--- config.mk ---
export PLATFORM = asap7
export DESIGN_NAME = axil_lite_master
export DESIGN_NICKNAME = d
export VERILOG_FILES = /design/src/rtl/axil_pkg.sv /design/src/rtl/axil_lite_master.sv
export SDC_FILE = /design/constraint.sdc
export NUM_CORES = 1
export LEC_CHECK = 0
export BUFFER_PORTS_ARGS = -buffer_cell BUFx2_ASAP7_75t_R
export CAP_MARGIN = 30
export CELL_PAD_IN_SITES_DETAIL_PLACEMENT = 2
export CELL_PAD_IN_SITES_GLOBAL_PLACEMENT = 2
export CORE_UTILIZATION = 32
export CORNER = BC
export CTS_CLUSTER_SIZE = 40
export DETAILED_ROUTE_END_ITERATION = 8
export PLACE_DENSITY_LB_ADDON = 0.08
export SYNTH_ARGS = -nofsm -noshare
export SYNTH_HDL_FRONTEND = slang
export SYNTH_SLANG_ARGS = --single-unit
--- constraint.sdc ---
# times in ps, capacitances in fF
create_clock -name clk -period 400 [get_ports clk]
set_input_delay 20 -clock clk [delete_from_list [all_inputs] [get_ports clk]]
set_output_delay 20 -clock clk [all_outputs]
set_load 1 [all_outputs]
--- src/rtl/axil_pkg.sv ---
// Shared AXI4-Lite types and constants for the on-chip register-access master.
package axil_pkg;

    typedef enum logic [2:0] {
        IDLE         = 3'd0,
        WR_ADDR_DATA = 3'd1,
        WR_RESP      = 3'd2,
        RD_ADDR      = 3'd3,
        RD_DATA      = 3'd4,
        RESP         = 3'd5
    } axil_mst_state_t;

    localparam logic [1:0] AXIL_RESP_OKAY   = 2'b00;
    localparam logic [1:0] AXIL_RESP_EXOKAY = 2'b01;
    localparam logic [1:0] AXIL_RESP_SLVERR = 2'b10;
    localparam logic [1:0] AXIL_RESP_DECERR = 2'b11;

    localparam logic [2:0] AXIL_PROT_DEFAULT = 3'b000;

endpackage

--- src/rtl/axil_lite_master.sv ---
// Single-outstanding AXI4-Lite initiator: one command in, one AXI transaction out,
// one response back on a valid/ready channel.
//
// state        | meaning
// IDLE         | cmd_ready high, waiting for a command
// WR_ADDR_DATA | AW and W offered, each dropped on its own handshake
// WR_RESP      | bready high, waiting for B
// RD_ADDR      | arvalid high, waiting for arready
// RD_DATA      | rready high, waiting for R
// RESP         | rsp_valid held until rsp_ready
module axil_lite_master
    import axil_pkg::*;
#(
    parameter int ADDR_WIDTH = 21,
    parameter int DATA_WIDTH = 32
) (
    input  logic                    clk,
    input  logic                    rst,
    input  logic                    cmd_valid,
    output logic                    cmd_ready,
    input  logic                    cmd_write,
    input  logic [ADDR_WIDTH-1:0]   cmd_addr,
    input  logic [DATA_WIDTH-1:0]   cmd_wdata,
    input  logic [DATA_WIDTH/8-1:0] cmd_wstrb,
    output logic                    rsp_valid,
    input  logic                    rsp_ready,
    output logic                    rsp_write,
    output logic [DATA_WIDTH-1:0]   rsp_rdata,
    output logic [1:0]              rsp_resp,
    output logic                    busy,
    output logic [7:0]              err_count,
    output logic                    m_axil_awvalid,
    input  logic                    m_axil_awready,
    output logic [ADDR_WIDTH-1:0]   m_axil_awaddr,
    output logic [2:0]              m_axil_awprot,
    output logic                    m_axil_wvalid,
    input  logic                    m_axil_wready,
    output logic [DATA_WIDTH-1:0]   m_axil_wdata,
    output logic [DATA_WIDTH/8-1:0] m_axil_wstrb,
    input  logic                    m_axil_bvalid,
    output logic                    m_axil_bready,
    input  logic [1:0]              m_axil_bresp,
    output logic                    m_axil_arvalid,
    input  logic                    m_axil_arready,
    output logic [ADDR_WIDTH-1:0]   m_axil_araddr,
    output logic [2:0]              m_axil_arprot,
    input  logic                    m_axil_rvalid,
    output logic                    m_axil_rready,
    input  logic [DATA_WIDTH-1:0]   m_axil_rdata,
    input  logic [1:0]              m_axil_rresp
);

    axil_mst_state_t         state, state_nxt;
    logic                    aw_done, w_done;
    logic                    aw_ok, w_ok;
    logic                    err_hit;
    logic [ADDR_WIDTH-1:0]   addr_q;

    assign cmd_ready     = (state == IDLE);
    assign busy          = (state != IDLE);
    assign m_axil_awaddr = addr_q;
    assign m_axil_araddr = addr_q;
    assign m_axil_awprot = AXIL_PROT_DEFAULT;
    assign m_axil_arprot = AXIL_PROT_DEFAULT;

    always_ff @(posedge clk) begin
        if (rst) state <= IDLE;
        else     state <= state_nxt;
    end

    // A channel counts as done in the very cycle its handshake happens.
    always_comb begin
        aw_ok     = aw_done | (m_axil_awvalid & m_axil_awready);
        w_ok      = w_done  | (m_axil_wvalid  & m_axil_wready);
        err_hit   = ((state == WR_RESP) && m_axil_bvalid && (m_axil_bresp != AXIL_RESP_OKAY)) ||
                    ((state == RD_DATA) && m_axil_rvalid && (m_axil_rresp != AXIL_RESP_OKAY));
        state_nxt = state;
        case (state)
            IDLE:         if (cmd_valid) state_nxt = cmd_write ? WR_ADDR_DATA : RD_ADDR;
            WR_ADDR_DATA: if (aw_ok && w_ok) state_nxt = WR_RESP;
            WR_RESP:      if (m_axil_bvalid) state_nxt = RESP;
            RD_ADDR:      if (m_axil_arready) state_nxt = RD_DATA;
            RD_DATA:      if (m_axil_rvalid) state_nxt = RESP;
            RESP:         if (rsp_ready) state_nxt = IDLE;
            default:      state_nxt = IDLE;
        endcase
    end

    always_ff @(posedge clk) begin
        if (rst) begin
            addr_q         <= '0;
            m_axil_wdata   <= '0;
            m_axil_wstrb   <= '0;
            m_axil_awvalid <= 1'b0;
            m_axil_wvalid  <= 1'b0;
            m_axil_bready  <= 1'b0;
            m_axil_arvalid <= 1'b0;
            m_axil_rready  <= 1'b0;
            aw_done        <= 1'b0;
            w_done         <= 1'b0;
            rsp_valid      <= 1'b0;
            rsp_write      <= 1'b0;
            rsp_rdata      <= '0;
            rsp_resp       <= '0;
            err_count      <= '0;
        end else begin
            case (state)
                IDLE: begin
                    if (cmd_valid) begin
                        addr_q       <= cmd_addr;
                        m_axil_wdata <= cmd_wdata;
                        m_axil_wstrb <= cmd_wstrb;
                        aw_done      <= 1'b0;
                        w_done       <= 1'b0;
                        if (cmd_write) begin
                            m_axil_awvalid <= 1'b1;
                            m_axil_wvalid  <= 1'b1;
                        end else begin
                            m_axil_arvalid <= 1'b1;
                        end
                    end
                end
                WR_ADDR_DATA: begin
                    if (m_axil_awvalid && m_axil_awready) begin
                        m_axil_awvalid <= 1'b0;
                        aw_done        <= 1'b1;
                    end
                    if (m_axil_wvalid && m_axil_wready) begin
                        m_axil_wvalid <= 1'b0;
                        w_done        <= 1'b1;
                    end
                    if (aw_ok && w_ok) m_axil_bready <= 1'b1;
                end
                WR_RESP: begin
                    if (m_axil_bvalid) begin
                        m_axil_bready <= 1'b0;
                        rsp_valid     <= 1'b1;
                        rsp_write     <= 1'b1;
                        rsp_rdata     <= '0;
                        rsp_resp      <= m_axil_bresp;
                    end
                end
                RD_ADDR: begin
                    if (m_axil_arready) begin
                        m_axil_arvalid <= 1'b0;
                        m_axil_rready  <= 1'b1;
                    end
                end
                RD_DATA: begin
                    if (m_axil_rvalid) begin
                        m_axil_rready <= 1'b0;
                        rsp_valid     <= 1'b1;
                        rsp_write     <= 1'b0;
                        rsp_rdata     <= m_axil_rdata;
                        rsp_resp      <= m_axil_rresp;
                    end
                end
                RESP: begin
                    if (rsp_ready) rsp_valid <= 1'b0;
                end
                default: ;
            endcase
            // Saturate rather than wrap so a long error burst stays visible.
            if (err_hit && (err_count != 8'hFF)) err_count <= err_count + 8'd1;
        end
    end

endmodule

==> metrics, run 1 <==
Synth async-reset ratio 0%; Max Root-Sink Buffers 2; 1st-pass router iterations 4; Min-Delay Path Class primary input to flip-flop; Clk pwr share 16.9%; Post-Route WL approximately 2000 um; Slew Limit Fails 0; outcome finished clean; adder-cell share of the synthesized area 0%; synthesized area ~71 um2; Hold Slack 2.77 ps; Net Sw Frac about a third; complex-gate fraction of the synthesized area 22.5%; num rows 55; n_diodes 0; Nets 938; # port buffers approximately 230; Synth-to-Final Area Change 33.1%; DRT iter0 DRCs 59; CTS tree done; sequential cell area fraction in the yosys report between 40% and 50%; Worst Path Max Fanout 37; GRT Total Usage under 10%; Routed M2 length between 700 and 800 um; Inserted Clock Buffers 9; #FFs+latches synth around 110; Post-Place Cells 849; GP Congestion 0.511; final number of setup-violating endpoints 0; minimum clock period after layout 267 ps; first-pass GRT wire length 3010 um; final worst-path setup slack 133 ps; PostCTS Resize Cnt 0; Yosys cell types 33; most common cell after layout, fill and taps aside BUFx2; root buf cell BUFx4; Clock transition at path regs ~23 ps; period utilization 66.8%; H-Tree Depth 3; XOR/XNOR Fraction of Synth Area less than 1%; combinational power share 42.4%; layout cell share with drive strength beyond 1 60.6%; RSZ-0062 raised after global routing no; Primary FF master, synth DFFHQNx1; maximum vdd ir drop between 3 and 4 mV; Worst Skew roughly 4.1 ps; Die W 16.9 um; routed wl M4 160 um; Crit path arrival time roughly 320 ps; Critical Path RT 449 ps; Fin. Hold Viols 0; main combinational cell family by area after synthesis compound AO/OA/AOI/OAI gates; Total Neg Setup Slack 0 ps; vias in the first global route 5870; commonest cells after routing, fill and taps aside BUFx2, INVx1, DFFHQNx1; Max-slew headroom around two fifths; final instance area 95.1 um2; P_sw 0.000506 W; M3 routed WL 959 um; sequential share of power 40.8%; placement-stage cell area 86.7 um2; Setup WS pre-CTS 135 ps; P_leak 59.5 nW; wire length per cell 2.12 um; Synth Warn # 1; CTS sink cnt 111; Worst setup EP type flip-flop; Power Internal 0.00103 W; die height 16.9 um; kind of critical path flip-flop to flip-flop; Initial Util 32.3%; largest net degree at the start of global routing 83; PwrDens about 16000 nW/um2; synthesized area per cell 0.127 um2; Via Count approximately 5900; Routed Antenna Nets 0; Max Fclk 3.74 GHz; Die ar. about 290 um2; Core Box Area approximately 220 um2; cell count after synthesis around 560; worst slew pin tran 187 ps; clock latency on the worst-skew pair 52 ps; synthesized-area fraction occupied by and/or/nand/nor cells 17.2%; GRT overflow 0; CP startpoint kind flip-flop; fin cells 950; placed wire-length estimate 1420 um; setup bufs post-CTS 0; Avg Vias per Cell 6.18; # DRC 0; number of max-cap violations 0; Boundary Pins between 200 and 250
[worst paths after layout]
path | slack [ps] | startpoint | depth (start not counted) | endpoint
worst min register to register | 38 | aw_done$_SDFFE_PP0P_ | 1 | aw_done$_SDFFE_PP0P_
worst min-delay path | 3 | rst | 3 | state[0]$_SDFFE_PP0P_
worst max register to register | 133 | state[2]$_SDFFE_PP0P_ | 5 | m_axil_wdata[11]$_SDFFE_PP0P_
worst max-delay path | 133 | state[2]$_SDFFE_PP0P_ | 5 | m_axil_wdata[11]$_SDFFE_PP0P_
[flip-flops by register name, indices dropped and copies added, names as in the netlist, 2 cells and up]
signal	flops
m_axil_araddr	21
rsp_rdata	32
state	3
err_count	8
rsp_resp	2
m_axil_wdata	32
m_axil_wstrb	4
[stage by stage]
step / utilization (%) / power (W)
3_3_place_gp: 39.2 / 0.00127
6_report: 43.0 / 0.00153
5_1_grt: 43.0 / 0.00160
2_1_floorplan: - / 0.00114
3_5_place_dp: 39.2 / 0.00128
4_1_cts: 41.9 / 0.00154
[critical path: stages, from the launching register on]
cell and delay (ps):
DFFHQNx1 71, AND3x1 38, NAND2x1 40, BUFx3 42, OR2x2 29, OA211x2 26
[power groups by stage]
| stage | clock network [W] | logic [W] | registers (W) |
|---|---|---|---|
| after global placement | 0 | 0.000626 | 0.000643 |
| after CTS | 0.000266 | 0.000649 | 0.000626 |
| final | 0.000259 | 0.000650 | 0.000626 |
| after global routing | 0.000278 | 0.000688 | 0.000631 |
| after detailed placement | 0 | 0.000633 | 0.000645 |
| after floorplan | 0 | 0.000511 | 0.000631 |
[cell type report]
class	instances	area, um2
Tap cell	110	3.21
Tie cell	6	0.262
Timing Repair Buffer	319	23.3
Clock inverter	4	0.598
Sequential cell	111	32.4
Fill cell	1515	126
Inverter	117	5.23
Multi-Input combinational cell	271	28.5
Clock buffer	12	1.59
[what timing repair did]
item	4_1_cts	5_1_grt
endpoints found under the setup margin	0	0
hold buffers	52	33
endpoints found under the hold margin	46	33
[Yosys cell counts, types with 2 or more instances]
cell type / number / area (um2)
AND3x1: 11 / 0.962
BUFx6f: 6 / 0.875
DFFHQNx1: 111 / 32.4
AND2x2: 33 / 2.89
NAND2x1: 7 / 0.612
INVx1: 115 / 5.03
AND2x4: 2 / 0.292
OR3x1: 9 / 0.787
OR4x1: 4 / 0.408
BUFx4f: 6 / 0.700
OAI21x1: 6 / 0.700
NOR2x1: 5 / 0.437
OA21x2: 9 / 0.919
OR2x2: 57 / 4.99
BUFx3: 3 / 0.262
AOI211x1: 5 / 0.875
BUFx2: 47 / 3.43
OR4x2: 2 / 0.233
OA211x2: 64 / 7.46
AO22x1: 32 / 4.20
AOI21x1: 9 / 1.05
AO21x1: 8 / 0.700
[cells by family (layout without fill, tap and decap cells)]
| logic type | Yosys count | count (layout) |
|---|---|---|
| other cells | 1 | 6 |
| compound gates | 134 | 134 |
| flops | 111 | 111 |
| buf+inv | 179 | 452 |
| xor+xnor | 1 | 1 |
| simple gates | 136 | 136 |
[metal layers]
layer  part of all wire (%)  up-vias  track usage, %
M1                        -     2326               -
M2                       38     3054            17.6
M3                       48      331            16.5
M4                      7.9      159            2.69
M5                      6.5        0            3.68
M6                        0        0               0
M7                        0        -               0
Note: power is estimated with default switching activity, not from simulation.
==> run 2: changes to the inputs <==
--- a/config.mk
+++ b/config.mk
@@ -9,7 +9,7 @@
 export CAP_MARGIN = 30
 export CELL_PAD_IN_SITES_DETAIL_PLACEMENT = 2
 export CELL_PAD_IN_SITES_GLOBAL_PLACEMENT = 2
-export CORE_UTILIZATION = 32
+export CORE_UTILIZATION = 27
 export CORNER = BC
 export CTS_CLUSTER_SIZE = 40
 export DETAILED_ROUTE_END_ITERATION = 8
==> constraint.sdc (replaced) <==
# times in ps, capacitances in fF
create_clock -name clk -period 230 [get_ports clk]
set_input_delay 11.5 -clock clk [delete_from_list [all_inputs] [get_ports clk]]
set_output_delay 11.5 -clock clk [all_outputs]
set_load 1 [all_outputs]
==> metrics, run 2 (synthesis results as in run 1) <==
most common cell after layout, fill and taps aside BUFx2; Multi-input gate area 28.5 um2; PwrDens 26500 nW/um2; CTS tree done; largest net degree at the start of global routing 63; Hold Slack between 3 and 4 ps; kind of critical path flip-flop to flip-flop; r2r worst-path depth 7; Slew Limit Fails 0; sequential cell area 32.4 um2; Inserted Clock Buffers 9; Via Count slightly above 6000; Synth-to-Final Area Change 40.6%; number of max-cap violations 0; Core Box Area 258 um2; Hold Path Origin m_axil_rresp[0]; filler cell count approximately 1700; Critical Path RT 274 ps; # port buffers roughly 230; Min-Delay Path Class primary input to flip-flop; vias in the first global route 6485; n_diodes 0; Avg Vias per Cell between 5 and 6; outcome finished clean; P_leak between 60 and 70 nW; GRT Total Usage approximately 7.8%; DRT iter0 DRCs approximately 70; r2r setup slk about 21 ps; commonest cells after routing, fill and taps aside BUFx2, INVx1, DFFHQNx1; fin cells 1026; Crit path arrival time 254 ps; worst flop-to-flop path endpoint rsp_rdata[26]$_SDFFE_PP0P_; Boundary Pins 238; Routed Antenna Nets 0; final number of setup-violating endpoints 0; Max Root-Sink Buffers 2; minimum clock period after layout between 200 and 250 ps; Post-Place Cells roughly 870; Initial Util 27.7%; GRT overflow 0; # DRC 0; Total Neg Setup Slack 0 ps; RSZ-0062 raised after global routing no; PostCTS Resize Cnt 0; Max Fclk 4.77 GHz; Die W 18.3 um; die height 18.3 um; Hold Path Sink rsp_resp[0]$_SDFFE_PP0P_; hold path depth 4; placed wire-length estimate 1500 um; setup bufs post-CTS 0; Fin. Hold Viols 0; final core occ 38.9%; worst r2r src state[1]$_SDFFE_PP0P_; clock latency on the worst-skew pair 52 ps; maximum vdd ir drop 7.62 mV; first-pass GRT wire length 3330 um; wire length per cell 2.07 um; CP startpoint kind flip-flop; Die ar. 334 um2; GP Congestion 0.525; layout cell share with drive strength beyond 1 63.5%; Clock transition at path regs 25 ps; Post-Route WL roughly 2100 um; Worst Skew 4.78 ps; Max-slew headroom 62.3%; root buf cell BUFx4; worst slew pin tran 121 ps; CTS sink cnt 111; H-Tree Depth 3; Worst Path Max Fanout 38; 1st-pass router iterations 3; period utilization between 90% and 100%; num rows 59; Worst setup EP type flip-flop; Nets 1006
==> run 2: cell types whose count changed in the layout (fill, tap and decap cells not counted), moves of 2 or more <==
cell	change
BUFx4f	-2
BUFx3	+6
BUFx2	+59
INVx3	+2
BUFx6f	+3
==> run 2: critical path, cell delays in order (launching register included) <==
cell	delay [ps]
DFFHQNx1	49
BUFx3	25
INVx4	11
AND3x1	15
OAI21x1	9
BUFx3	30
AO22x1	30
AND2x2	15
==> run 2: layout make-up <==
| class | instances | area share (%) |
|---|---|---|
| clock buffer | 9 | 0.915 |
| clock inverter | 7 | 1.07 |
| inverter | 117 | 5.21 |
| multi-input combinational | 271 | 28.4 |
| sequential | 111 | 32.2 |
| tap | 118 | 3.43 |
| tie | 6 | 0.261 |
| timing repair buffer | 387 | 28.4 |
==> run 2: how the worst max path moves through the flow <==
stage                                   end  slack, ps                  start
2_1_floorplan    rsp_rdata[12]$_SDFFE_PP0P_         52  state[2]$_SDFFE_PP0P_
3_3_place_gp     rsp_rdata[26]$_SDFFE_PP0P_         27  state[1]$_SDFFE_PP0P_
3_5_place_dp   m_axil_wdata[8]$_SDFFE_PP0P_         24  state[2]$_SDFFE_PP0P_
4_1_cts         m_axil_awvalid$_SDFFE_PP0P_         27  state[2]$_SDFFE_PP0P_
5_1_grt          rsp_rdata[22]$_SDFFE_PP0P_         13  state[1]$_SDFFE_PP0P_
6_report         rsp_rdata[26]$_SDFFE_PP0P_         21  state[1]$_SDFFE_PP0P_
==> run 2: repair_timing <==
action                                  CTS  global route
endpoints found under the setup margin    0             0
hold buffers                            143             1
endpoints found under the hold margin   105             1
==> run 2: power by group <==
group / switching (W) / internal [W]
clock: 0.000275 / 0.000119
sequential: 0.0000631 / 0.00102
combinational: 0.000570 / 0.000620
==> run 2: routing by layer <==
layer | vias up | global-route usage, % | wire length [um]
M3 | 330 | 16.5 | 1050
M2 | 3179 | 15.2 | 798
M7 | - | 0 | 0
M1 | 2462 | - | -
M6 | 0 | 0 | 0
M4 | 164 | 2.17 | 129
M5 | 2 | 3.82 | 151
==> run 2: stage by stage <==
| step | setup WS (ps) | total power (W) | area, um2 |
|---|---|---|---|
| final | 20.5 | 0.00266 | 100 |
| after global routing | 13.0 | 0.00277 | 100 |
| after CTS | 26.5 | 0.00269 | 100 |
| after detailed placement | 23.8 | 0.00226 | 87.9 |
| after global placement | 27.4 | 0.00224 | 87.9 |
| after floorplan | 52.4 | 0.00199 | 71.7 |
==> run 3: changes to the inputs <==
--- a/config.mk
+++ b/config.mk
@@ -9,6 +9,7 @@
 export CAP_MARGIN = 30
 export CELL_PAD_IN_SITES_DETAIL_PLACEMENT = 2
 export CELL_PAD_IN_SITES_GLOBAL_PLACEMENT = 2
+export CORE_ASPECT_RATIO = 1.4
 export CORE_UTILIZATION = 27
 export CORNER = BC
 export CTS_CLUSTER_SIZE = 40
==> metrics, run 3 (synthesis results as in run 1) <==
outcome finished clean; critical path cell sequence AND3x1 -> AND2x2 -> BUFx6f -> NAND2x1 -> AOI21x1 -> BUFx2; crit path max-delay cell type DFFHQNx1; CTS tree done; worst flop-to-flop path endpoint m_axil_awvalid$_SDFFE_PP0P_; worst path bufs/invs 2; Core Box Area between 200 and 300 um2; Initial Util 27.6%; Max Fclk 5.00 GHz; Fin. Hold Viols 0; n_diodes 0; vias in the first global route 6499; worst r2r src state[0]$_SDFFE_PP0P_; Setup WS pre-CTS 35.0 ps; Max Root-Sink Buffers 2; worst slew pin tran ~130 ps; CP max stage delay approximately 45 ps; clock latency on the worst-skew pair 52 ps; most common cell after layout, fill and taps aside BUFx2; Crit path arrival time ~240 ps; Die W about 16 um; Total Neg Setup Slack 0 ps; Boundary Pins between 200 and 250; Max-slew headroom 59.2%; GRT overflow 0; PwrDens 26800 nW/um2; Inserted Clock Buffers 9; maximum vdd ir drop 7.93 mV; Routed Antenna Nets 0; Post-Route WL 2120 um; root buf cell BUFx4; DRT iter0 DRCs 62; RSZ-0062 raised after global routing no; final number of setup-violating endpoints 0; Die ar. 335 um2; final worst-path setup slack 30.2 ps; H-Tree Depth 3; Nets just over 1000; num rows 70; Worst setup EP type flip-flop; first-pass GRT wire length 3360 um; number of max-cap violations 0; CP startpoint kind flip-flop; Synth-to-Final Area Change 41.4%; P_leak 63.3 nW; r2r setup slk 30 ps; # port buffers 231; Min-Delay Path Class primary input to flip-flop; minimum clock period after layout about 200 ps; period utilization 86.9%; WP depth 6; # DRC 0; Critical Path RT around 270 ps; largest net degree at the start of global routing 59; Top delay family on crit path simple AND/OR/NAND/NOR gates; placed wire-length estimate 1490 um; CP Capture Point m_axil_awvalid$_SDFFE_PP0P_; worst setup path start state[0]$_SDFFE_PP0P_; GP Congestion 0.553; kind of critical path flip-flop to flip-flop; Clock transition at path regs roughly 27 ps; die height 21.2 um; r2r worst-path depth 6; wire length per cell 2.02 um; Worst Path Max Fanout 58; Avg Vias per Cell 5.82; Slew Limit Fails 0; CTS sink cnt between 100 and 150; GRT Total Usage 7.87%; Via Count 6106; commonest cells after routing, fill and taps aside BUFx2, INVx1, DFFHQNx1; Worst Skew approximately 3.4 ps; 1st-pass router iterations 4; layout cell share with drive strength beyond 1 63.6%
run 3: what timing repair did:
action | 4_1_cts | 5_1_grt
resized for setup | 0 | 0
hold buffers | 144 | 1
endpoints found under the hold margin | 105 | 1
setup buffers | 0 | 0
run 3: worst min-delay path by stage:
stage | start | end | slack (ps) | cells after the start
global route | m_axil_rdata[4] | rsp_rdata[4]$_SDFFE_PP0P_ | 0.2 | 5
global placement | m_axil_wready | m_axil_wvalid$_SDFFE_PP0P_ | 34 | 3
CTS | cmd_write | state[1]$_SDFFE_PP0P_ | 0.3 | 5
floorplan | rst | m_axil_bready$_SDFFE_PP0P_ | 7 | 1
detailed placement | m_axil_wready | m_axil_wvalid$_SDFFE_PP0P_ | 35 | 3
finish | m_axil_rdata[4] | rsp_rdata[4]$_SDFFE_PP0P_ | 3 | 5
run 3: layout make-up:
class | count | area, um2
timing repair buffer | 388 | 28.8
inverter | 117 | 5.23
multi-input combinational | 271 | 28.5
fill | 1716 | 158
tie | 6 | 0.262
tap | 140 | 4.08
clock inverter | 6 | 0.642
sequential | 111 | 32.4
clock buffer | 10 | 1.15
run 3: metrics by stage:
| stage | area [um2] | total power (W) | hold WS, ps | instances | util, % |
|---|---|---|---|---|---|
| global placement | 88.7 | 0.00224 | 34.5 | 888 | 34.2 |
| detailed placement | 88.7 | 0.00225 | 34.6 | 888 | 34.2 |
| CTS | 101 | 0.00273 | 0.342 | 1048 | 38.9 |
| global route | 101 | 0.00282 | 0.159 | 1049 | 39.0 |
| finish | 101 | 0.00270 | 2.70 | 1049 | 39.0 |
| floorplan | 71.7 | 0.00199 | 6.76 | 567 | - |
run 3: per-layer routing:
layer | wire length [um] | vias to the layer above | track usage [%]
M1 | - | 2463 | -
M2 | 807 | 3200 | 16.2
M3 | 1010 | 309 | 15.8
M4 | 182 | 130 | 3.41
M5 | 120 | 2 | 3.15
M6 | 0 | 2 | 0
M7 | 0 | - | 0
run 3: worst register-to-register path, delay by kind of cell (launching register included):
kind            cells  stage delay, ps
buf+inv             2              34
compound gates      1              11
simple gates        3             103
flops               1              45
run 3: where the power goes:
part	switching, W	leakage (nW)	internal (W)	total [W]
sequential	0.0000545	18.1	0.00102	0.00107
clock	0.000278	1.44	0.000148	0.000425
combinational	0.000583	43.8	0.000626	0.00121
